--- config.mk ---
export PLATFORM = ihp-sg13g2
export DESIGN_NAME = usr_param_shift_reg
export DESIGN_NICKNAME = d
export VERILOG_FILES = /design/src/rtl/usr_pkg.sv /design/src/rtl/usr_burst_ctrl.sv /design/src/rtl/usr_param_shift_reg.sv
export SDC_FILE = /design/constraint.sdc
export NUM_CORES = 1
export LEC_CHECK = 0
export ABC_AREA = 1
export BUFFER_PORTS_ARGS = -buffer_cell sg13g2_buf_2
export CAP_MARGIN = 20
export CORE_AREA = 20 20 83 86
export DETAILED_ROUTE_END_ITERATION = 10
export DIE_AREA = 0 0 103 106
export PLACE_DENSITY_LB_ADDON = 0.15
export RECOVER_POWER = 25
export SYNTH_ARGS = -nofsm -noshare
export SYNTH_HDL_FRONTEND = slang
export SYNTH_SLANG_ARGS = --single-unit
--- constraint.sdc ---
create_clock -name clk -period 1.3 [get_ports clk]
set_clock_uncertainty 0.2 [all_clocks]
set_input_delay 0.195 -clock clk [delete_from_list [all_inputs] [get_ports clk]]
set_output_delay 0.195 -clock clk [all_outputs]
set_load 0.02 [all_outputs]
--- src/rtl/usr_pkg.sv ---
// usr_pkg: shared encodings for the universal shift register.
// Mode codes (USR_HOLD..USR_BURST) and burst FSM states.
package usr_pkg;

  localparam logic [2:0] USR_HOLD  = 3'b000;
  localparam logic [2:0] USR_SHR   = 3'b001;
  localparam logic [2:0] USR_SHL   = 3'b010;
  localparam logic [2:0] USR_LOAD  = 3'b011;
  localparam logic [2:0] USR_ROR   = 3'b100;
  localparam logic [2:0] USR_ROL   = 3'b101;
  localparam logic [2:0] USR_ASR   = 3'b110;
  localparam logic [2:0] USR_BURST = 3'b111;

  typedef enum logic {
    USR_IDLE     = 1'b0,
    USR_BURST_ST = 1'b1
  } usr_state_e;

endpackage

--- src/rtl/usr_burst_ctrl.sv ---
// usr_burst_ctrl: burst FSM and down-counter.
// In: clk, rst_n, ena, start, burst_len. Out: shift_en, busy, done.
module usr_burst_ctrl
  import usr_pkg::*;
#(
  parameter int CNT_W = 4
) (
  input  logic             clk,
  input  logic             rst_n,
  input  logic             ena,
  input  logic             start,
  input  logic [CNT_W-1:0] burst_len,
  output logic             shift_en,
  output logic             busy,
  output logic             done
);

  usr_state_e       state_q, state_d;
  logic [CNT_W-1:0] cnt_q, cnt_d;
  logic             done_q, done_d;

  always_ff @(posedge clk or negedge rst_n) begin
    if (!rst_n) begin
      state_q <= USR_IDLE;
      cnt_q   <= '0;
      done_q  <= 1'b0;
    end else begin
      state_q <= state_d;
      cnt_q   <= cnt_d;
      done_q  <= done_d;
    end
  end

  always_comb begin
    state_d  = state_q;
    cnt_d    = cnt_q;
    done_d   = done_q;
    shift_en = 1'b0;
    if (ena) begin
      done_d = 1'b0;
      unique case (state_q)
        USR_IDLE: begin
          if (start) begin
            cnt_d = burst_len;
            // Zero-length burst completes without ever going busy.
            if (burst_len == '0) done_d = 1'b1;
            else state_d = USR_BURST_ST;
          end
        end
        USR_BURST_ST: begin
          shift_en = 1'b1;
          cnt_d    = cnt_q - CNT_W'(1);
          if (cnt_q == CNT_W'(1)) begin
            state_d = USR_IDLE;
            done_d  = 1'b1;
          end
        end
        default: state_d = USR_IDLE;
      endcase
    end
  end

  assign busy = (state_q == USR_BURST_ST);
  assign done = done_q;

endmodule

--- src/rtl/usr_param_shift_reg.sv ---
// usr_param_shift_reg: WIDTH-bit universal shift register with
// shift/rotate/ASR/load and, with `USR_BURST_EN, a counted burst.
// In: clk, rst_n, ena, mode, sin_left, sin_right, pin,
//     burst_len, burst_dir.
// Out: q, sout_right, sout_left, busy, done.
module usr_param_shift_reg
  import usr_pkg::*;
#(
  parameter  int WIDTH = 8,
  localparam int CNT_W = $clog2(WIDTH) + 1
) (
  input  logic             clk,
  input  logic             rst_n,
  input  logic             ena,
  input  logic [2:0]       mode,
  input  logic             sin_left,
  input  logic             sin_right,
  input  logic [WIDTH-1:0] pin,
  input  logic [CNT_W-1:0] burst_len,
  input  logic             burst_dir,
  output logic [WIDTH-1:0] q,
  output logic             sout_right,
  output logic             sout_left,
  output logic             busy,
  output logic             done
);

  logic [WIDTH-1:0] q_q, q_d;
  logic [WIDTH-1:0] shr, shl;
  logic             shift_en;
  logic             dir_q;

  assign shr = {sin_left, q_q[WIDTH-1:1]};
  assign shl = {q_q[WIDTH-2:0], sin_right};

`ifdef USR_BURST_EN
  logic dir_d;
  logic start;

  assign start = (mode == USR_BURST) && !busy;

  usr_burst_ctrl #(
    .CNT_W (CNT_W)
  ) u_ctrl (
    .clk       (clk),
    .rst_n     (rst_n),
    .ena       (ena),
    .start     (start),
    .burst_len (burst_len),
    .shift_en  (shift_en),
    .busy      (busy),
    .done      (done)
  );

  assign dir_d = (ena && start) ? burst_dir : dir_q;

  always_ff @(posedge clk or negedge rst_n) begin
    if (!rst_n) dir_q <= 1'b0;
    else        dir_q <= dir_d;
  end
`else
  logic unused_burst;

  assign unused_burst = ^{burst_len, burst_dir};
  assign shift_en     = 1'b0;
  assign dir_q        = 1'b0;
  assign busy         = 1'b0;
  assign done         = 1'b0;
`endif

  always_comb begin
    q_d = q_q;
    if (ena && shift_en) begin
      q_d = dir_q ? shl : shr;
    end else if (ena && !busy) begin
      unique case (1'b1)
        (mode == USR_HOLD):  q_d = q_q;
        (mode == USR_SHR):   q_d = shr;
        (mode == USR_SHL):   q_d = shl;
        (mode == USR_LOAD):  q_d = pin;
        (mode == USR_ROR):   q_d = {q_q[0], q_q[WIDTH-1:1]};
        (mode == USR_ROL):   q_d = {q_q[WIDTH-2:0], q_q[WIDTH-1]};
        (mode == USR_ASR):   q_d = {q_q[WIDTH-1], q_q[WIDTH-1:1]};
        // Burst start edge leaves q untouched.
        (mode == USR_BURST): q_d = q_q;
        default:             q_d = q_q;
      endcase
    end
  end

  always_ff @(posedge clk or negedge rst_n) begin
    if (!rst_n) q_q <= '0;
    else        q_q <= q_d;
  end

  assign q          = q_q;
  assign sout_right = q_q[0];
  assign sout_left  = q_q[WIDTH-1];

endmodule

==> results of run 1 <==
==> cells in the final DEF, fill, tap and decap left out <==
master / count
nor2_2: 2
buf_1: 5
a21oi_1: 1
nand2_1: 31
nor2_1: 18
nand2_2: 4
nand2b_1: 3
tielo: 2
inv_1: 3
nor2b_1: 4
nand4_1: 1
xnor2_1: 1
nand3_1: 18
xor2_1: 1
inv_2: 2
buf_2: 27
dfrbpq_1: 8
a21oi_2: 1
==> layer usage <==
metal | global-route usage [%] | wire length (um) | part of all wire, % | vias up
Metal1 | - | - | - | 388
Metal2 | 9.29 | 1530 | 55 | 270
Metal3 | 6.22 | 1220 | 44 | 4
Metal4 | 0 | 23 | 0.83 | 0
Metal5 | 0 | 0 | 0 | -
==> worst max-delay path, delay by kind of cell <==
kind | cells | cell delay (ns)
compound gates | 1 | 0.18
buf+inv | 2 | 0.15
simple gates | 5 | 0.37
==> cell type report <==
type	count	area share [%]
clock buffers	3	1.90
inverters	5	2.16
multi-input cells	85	49.7
flip-flops and latches	8	27.4
tie cells	2	1.02
repair buffers	29	17.8
==> power by group through the flow <==
stage	Clock (mW)	Sequential [mW]	Combinational, mW
after global placement	0	0.440	0.240
final	0.100	0.434	0.235
after global routing	0.118	0.440	0.263
after detailed placement	0	0.440	0.240
after floorplan	0	0.462	0.124
after CTS	0.106	0.435	0.241
==> logic make-up (layout without fill, tap and decap cells) <==
kind of cell | Yosys count | count (layout)
and+or+nand+nor | 81 | 81
buffers and inverters | 11 | 37
DFF | 8 | 8
AOI/OAI and AO/OA | 2 | 2
xor gates and xnor gates | 2 | 2
other | 1 | 2
==> how the worst max path moves through the flow <==
stage | cells past startpoint | slack (ns) | start | endpoint
global placement | 8 | 0.1 | mode[0] | q[6]
CTS | 8 | 0.25 | mode[0] | q[6]
detailed placement | 8 | 0.08 | mode[0] | q[6]
finish | 8 | 0.26 | mode[0] | q[6]
global route | 8 | 0.16 | mode[0] | q[6]
floorplan | 8 | 0.30 | mode[2] | q[6]
==> Yosys cell counts <==
cell type   n
buf_2       1
nand2_2     4
nand4_1     1
a21oi_2     1
buf_1       4
xnor2_1     1
tielo       1
inv_1       3
nand2_1    31
dfrbpq_1    8
nor2b_1     4
nor2_2      2
nand3_1    18
buf_16      1
xor2_1      1
a21oi_1     1
inv_2       2
nand2b_1    3
nor2_1     18
==> metrics.md, run 1 <==
| Metric | Value |
|---|---|
| Complex-gate fraction of the synthesized area | `1.93%` |
| Post-synthesis sequential area ratio | `32.0%` |
| Hold Slack | `0.128 ns` |
| Max-fanout violation count | `0` |
| Reg2Reg Depth | `4` |
| Gr usage total | `3.77%` |
| Final-report setup violation count | `0` |
| Via density | `5.02` |
| CP startpoint kind | `primary input` |
| Slew Viols, Final | `0` |
| Total Die Area | `10900 um2` |
| CP Class | `primary input to flip-flop` |
| Clk pwr share | `13.0%` |
| Hold Path Class | `primary input to flip-flop` |
| Post-route setup TNS | `0 ns` |
| Max incr delay on CP | `0.18 ns` |
| Post-route minimum period | `1.04 ns` |
| Main combinational cell family by area after synthesis | `simple AND/OR/NAND/NOR gates` |
| FF-to-FF Start | `q[7]` |
| Worst path cell trace | `buf_2 -> inv_1 -> nand2_1 -> nand2_1 -> a21oi_2 -> nand2_1 -> nor2_1 -> nor2b_1` |
| Routability cong. | `0.519` |
| Layout cell share with drive strength beyond 1 | `27.3%` |
| Worst Hold Launch | `pin[6]` |
| DR vias | `662` |
| Seq cells post-synth | `8` |
| Post-DRT Antenna Nets | `0` |
| DIE WIDTH | `103 um` |
| Post-CTS Setup Bufs | `0` |
| Synth area leader | `dfrbpq_1` |
| Clk Latency, worst-skew pair | `0.15 ns` |
| Slew headroom | `90.0%` |
| DR WL/cell | `21.1 um` |
| Tap cells | `0` |
| Setup WS pre-CTS | `0.0799 ns` |
| F_max | `0.958 GHz` |
| Hold EP | `q[6]` |
| Gate Count Post-Synth | `105` |
| VDD IR max | `3.52 mV` |
| Initial DRT Pass Iterations | `4` |
| Residual DRC | `0` |
| P_sw | `0.226 mW` |
| Hold path depth | `5` |
| Status | `finished clean` |
| Part of the power in registers | `56.4%` |
| Top-area cell type share of the netlist area | `32.0%` |
| Die Ht | `106 um` |
| Max Cap Viol | `0` |
| Pleak | `146 nW` |
| Int Pwr | `0.543 mW` |
| Post-synthesis simple-gate area fraction | `53.8%` |
| Multi-input gate area in the final layout | `711 um2` |
| Unrepaired setup endpoints after global routing | `no` |
| Clk sinks | `8` |
| Largest register FFs | `8` |
| Reg-to-reg endpoint | `q[0]` |
| Port Buffers | `25` |
| H-tree levels | `1` |
| Tcrit/Tclk final | `80.3%` |
| Yosys cell types | `19` |
| # rows | `16` |
| Tightest Pin Transition | `0.251 ns` |
| Initial Util | `32.5%` |
| Worst Setup End Kind | `flip-flop` |
| First-pass GRT wire length | `4400 um` |
| Final Power | `0.769 mW` |
| CP max stage cell | `a21oi_2` |
| Synthesis-to-finish area growth | `16.7%` |
| Residual overflow from global routing | `0` |
| Placed Area | `1400 um2` |
| Xor and xnor area share after synthesis | `2.37%` |
| Most used cell, CP | `nand2_1` |
| Hold_buf cts | `0` |
| Largest net degree at the start of global routing | `9` |
| Reg2Reg Setup Slack | `0.47 ns` |
| DRT iter0 DRCs | `31` |
| Core Util, Final | `37.9%` |
| Non-filler instance count after layout | `132` |
| Fill cells | `281` |
| Initial antenna violation count | `0` |
| Nets | `155` |
| Final Cell Area | `1430 um2` |
| CTS Buf Count | `3` |
| Post-Syn Area | `1220 um2` |
| Hold Violations, Final | `0` |
| Io pins | `33` |
| Area of the core | `3770 um2` |
| PD cells | `538 nW/um2` |
| Placed insts | `129` |
| Critical Path RT | `1.14 ns` |
| Logic pwr share | `30.6%` |
| Yosys warnings | `1` |
| Post-synthesis mux area share | `0%` |
| Clock buffer depth | `2` |
| Worst Path Arrival | `0.89 ns` |
| CTS resizes | `0` |
| Vias in the first global route | `694` |
| Seq. cell area | `392 um2` |
| Mapped Avg Cell Area | `11.7 um2` |
| Sw Ratio | `29.4%` |
| Largest cells by area after synthesis | `dfrbpq_1 32%, nand2_1 18%, nand3_1 13%, nor2_1 11%, buf_16 3.7%` |
| Ant. Diodes | `0` |
| CTS tree | `built` |
| Final worst slack | `0.256 ns` |
| Max FO, Critical Path | `7` |
| Post-DP HPWL | `2230 um` |
| DRT Wirelength | `2780 um` |
| CTS clock-pin slew for the worst setup and hold paths | `0.05 ns` |
| Root Driver | `buf_2` |
Power figures use the tool's default switching activity.
==> run 2: changes to the inputs <==
clock period = 0.95 ns   (was 1.3 ns; I/O delays follow)
==> run 2 against run 1 <==
Final area rose by 14%; non-clock buffer count grew 13; core utilization increased by 5.2 points; critical path depth up 1; first-iteration DRC count rose by 68%; sequential power rose by 37%; register-to-register slack worse by 0.33 ns; largest cell class unchanged; highest routed layer unchanged.
==> metrics.md, run 2 (same netlist as run 1, synthesis figures left out) <==
| Metric | Value |
|---|---|
| Residual overflow from global routing | `0 (unchanged)` |
| Layout cell share with drive strength beyond 1 | `31.7% (+4.5 points)` |
| Tightest Pin Transition | `0.245 ns (-0.00555 ns)` |
| P_sw | `0.320 mW (+41%)` |
| Synthesis-to-finish area growth | `32.9%` |
| Hold Violations, Final | `0 (unchanged)` |
| Max incr delay on CP | `0.09 ns (-0.09 ns)` |
| Nets | `168 (+8.4%)` |
| Clock buffer depth | `2 (unchanged)` |
| CP delay by family, top | `simple AND/OR/NAND/NOR gates` |
| Max Cap Viol | `0 (unchanged)` |
| Largest net degree at the start of global routing | `9 (unchanged)` |
| Max-fanout violation count | `0 (unchanged)` |
| Final Power | `1.09 mW (+42%)` |
| Logic pwr share | `33.1% (+2.5 points)` |
| Hold Slack | `0.0692 ns (-0.0590 ns)` |
| DR WL/cell | `20.5 um (-2.4%)` |
| CP max stage cell | `nor2_2` |
| Routability cong. | `0.511 (-1.5%)` |
| Post-route minimum period | `0.897 ns` |
| Unrepaired setup endpoints after global routing | `no` |
| Root Driver | `buf_2` |
| Metal3 wire length | `1320 um (+7.9%)` |
| Io pins | `33 (unchanged)` |
| CTS tree | `built` |
| CP startpoint kind | `primary input` |
| Most frequent cells in the layout | `27 x nand2_1, 27 x buf_2, 18 x nand3_1` |
| Die Ht | `106 um (unchanged)` |
| DR vias | `750 (+13%)` |
| Area of the core | `3770 um2 (unchanged)` |
| Final-report setup violation count | `0 (unchanged)` |
| VDD IR max | `12.1 mV (+240%)` |
| Worst path cell trace | `buf_8 -> buf_8 -> nor2_2 -> nand2_2 -> nand2_2 -> nand2_1 -> nand2_1 -> nor2_1 -> nor2_1` |
| H-tree levels | `1 (unchanged)` |
| Via density | `5.17 (+3.1%)` |
| CTS clock-pin slew for the worst setup and hold paths | `0.05 ns (about the same)` |
| Hold_buf cts | `0 (unchanged)` |
| CTS resizes | `0 (unchanged)` |
| Clk sinks | `8 (unchanged)` |
| Clk pwr share | `12.3% (-0.7 points)` |
| Max FO, Critical Path | `7 (unchanged)` |
| Int Pwr | `0.772 mW (+42%)` |
| Total Die Area | `10900 um2 (unchanged)` |
| DIE WIDTH | `103 um (unchanged)` |
| Hold Path Class | `primary input to flip-flop` |
| Initial Util | `32.5% (unchanged)` |
| Slew headroom | `90.2% (+0.22 points)` |
| Part of the power in registers | `54.6% (-1.8 points)` |
| Slew Viols, Final | `0 (unchanged)` |
| Worst Path Arrival | `0.73 ns (-0.16 ns)` |
| Initial antenna violation count | `0 (unchanged)` |
| DRT Wirelength | `2980 um (+7.2%)` |
| Largest register FFs | `8 (unchanged)` |
| Post-DP HPWL | `2460 um (+10%)` |
| Metal4 wire len | `50 um (+120%)` |
| Wl on Metal2 | `1610 um (+5.0%)` |
| Initial DRT Pass Iterations | `4 (unchanged)` |
| Post-CTS Setup Bufs | `0 (unchanged)` |
| Residual DRC | `0 (unchanged)` |
| # rows | `16 (unchanged)` |
| Ant. Diodes | `0 (unchanged)` |
| Fill cells | `265 (-5.7%)` |
| Status | `finished clean` |
| Post-DRT Antenna Nets | `0 (unchanged)` |
| CP bufs+invs | `2 (unchanged)` |
| Critical Path RT | `0.79 ns (-0.35 ns)` |
| Reg2Reg Setup Slack | `0.14 ns (-0.33 ns)` |
| Clk Latency, worst-skew pair | `0.15 ns (about the same)` |
| F_max | `1.11 GHz` |
| CTS Buf Count | `3 (unchanged)` |
| Pleak | `138 nW (-5.5%)` |
| Sw Ratio | `29.3% (-0.10 points)` |
| PD cells | `671 nW/um2 (+25%)` |
| Tcrit/Tclk final | `94.4%` |
| Tap cells | `0 (unchanged)` |
| Gr usage total | `3.99% (+0.22 points)` |
| Worst Setup End Kind | `flip-flop` |
| Vias in the first global route | `785 (+13%)` |
| Port Buffers | `25 (unchanged)` |
| First-pass GRT wire length | `4700 um (+6.9%)` |
| CP Class | `primary input to flip-flop` |
| DRT iter0 DRCs | `52 (+68%)` |
[run 2: cell count changes in the layout (fill, tap and decap cells not counted), sizes merged]
cell	change
buf	+13
[run 2: metal layers]
metal	up-vias	track usage, %	part of all wire [%]
Metal1	412	-	-
Metal2	325	9.70	54
Metal3	13	6.68	44
Metal4	0	0	1.7
Metal5	-	0	0
[run 2: final timing paths]
path / from / to / cells past startpoint
worst min register to register: q[5] / q[5] / 2
worst min-delay path: pin[6] / q[6] / 5
worst max-delay path: mode[2] / q[1] / 9
min in group asynchronous: rst_n / q[2] / 1
max in group asynchronous: rst_n / q[7] / 1
worst max register to register: q[7] / q[0] / 4
[run 2: per-stage QoR]
step	setup TNS [ns]	instance area, um2	util, %	worst slack [ns]	std cells
global placement	-0.934	1520	40.1	-0.124	143
detailed placement	-1.06	1520	40.1	-0.158	143
finish	0	1630	43.1	0.0528	145
floorplan	0	1230	-	0.00290	106
CTS	0	1540	40.9	0.0101	146
global route	0	1630	43.1	0.00416	145
[run 2: worst reg2reg max path, stage delays in order (launching register included)]
cell	delay [ns]
dfrbpq_1	0.23
nand4_1	0.13
nand3_1	0.06
nor2_1	0.04
nor2b_1	0.04
[run 2: power groups by stage]
stage	combinational (mW)	sequential [mW]	clock [mW]
2_1_floorplan	0.170	0.632	0
3_3_place_gp	0.344	0.600	0
3_5_place_dp	0.345	0.603	0
4_1_cts	0.346	0.597	0.143
5_1_grt	0.397	0.605	0.153
6_report	0.361	0.596	0.134
[run 2: layout make-up]
class	instances	area, um2	area share (%)
sequential	8	392	24.1
multi-input combinational	85	729	44.8
timing repair buffer	42	430	26.4
clock buffer	3	27.2	1.67
tie	2	14.5	0.892
inverter	5	34.5	2.12
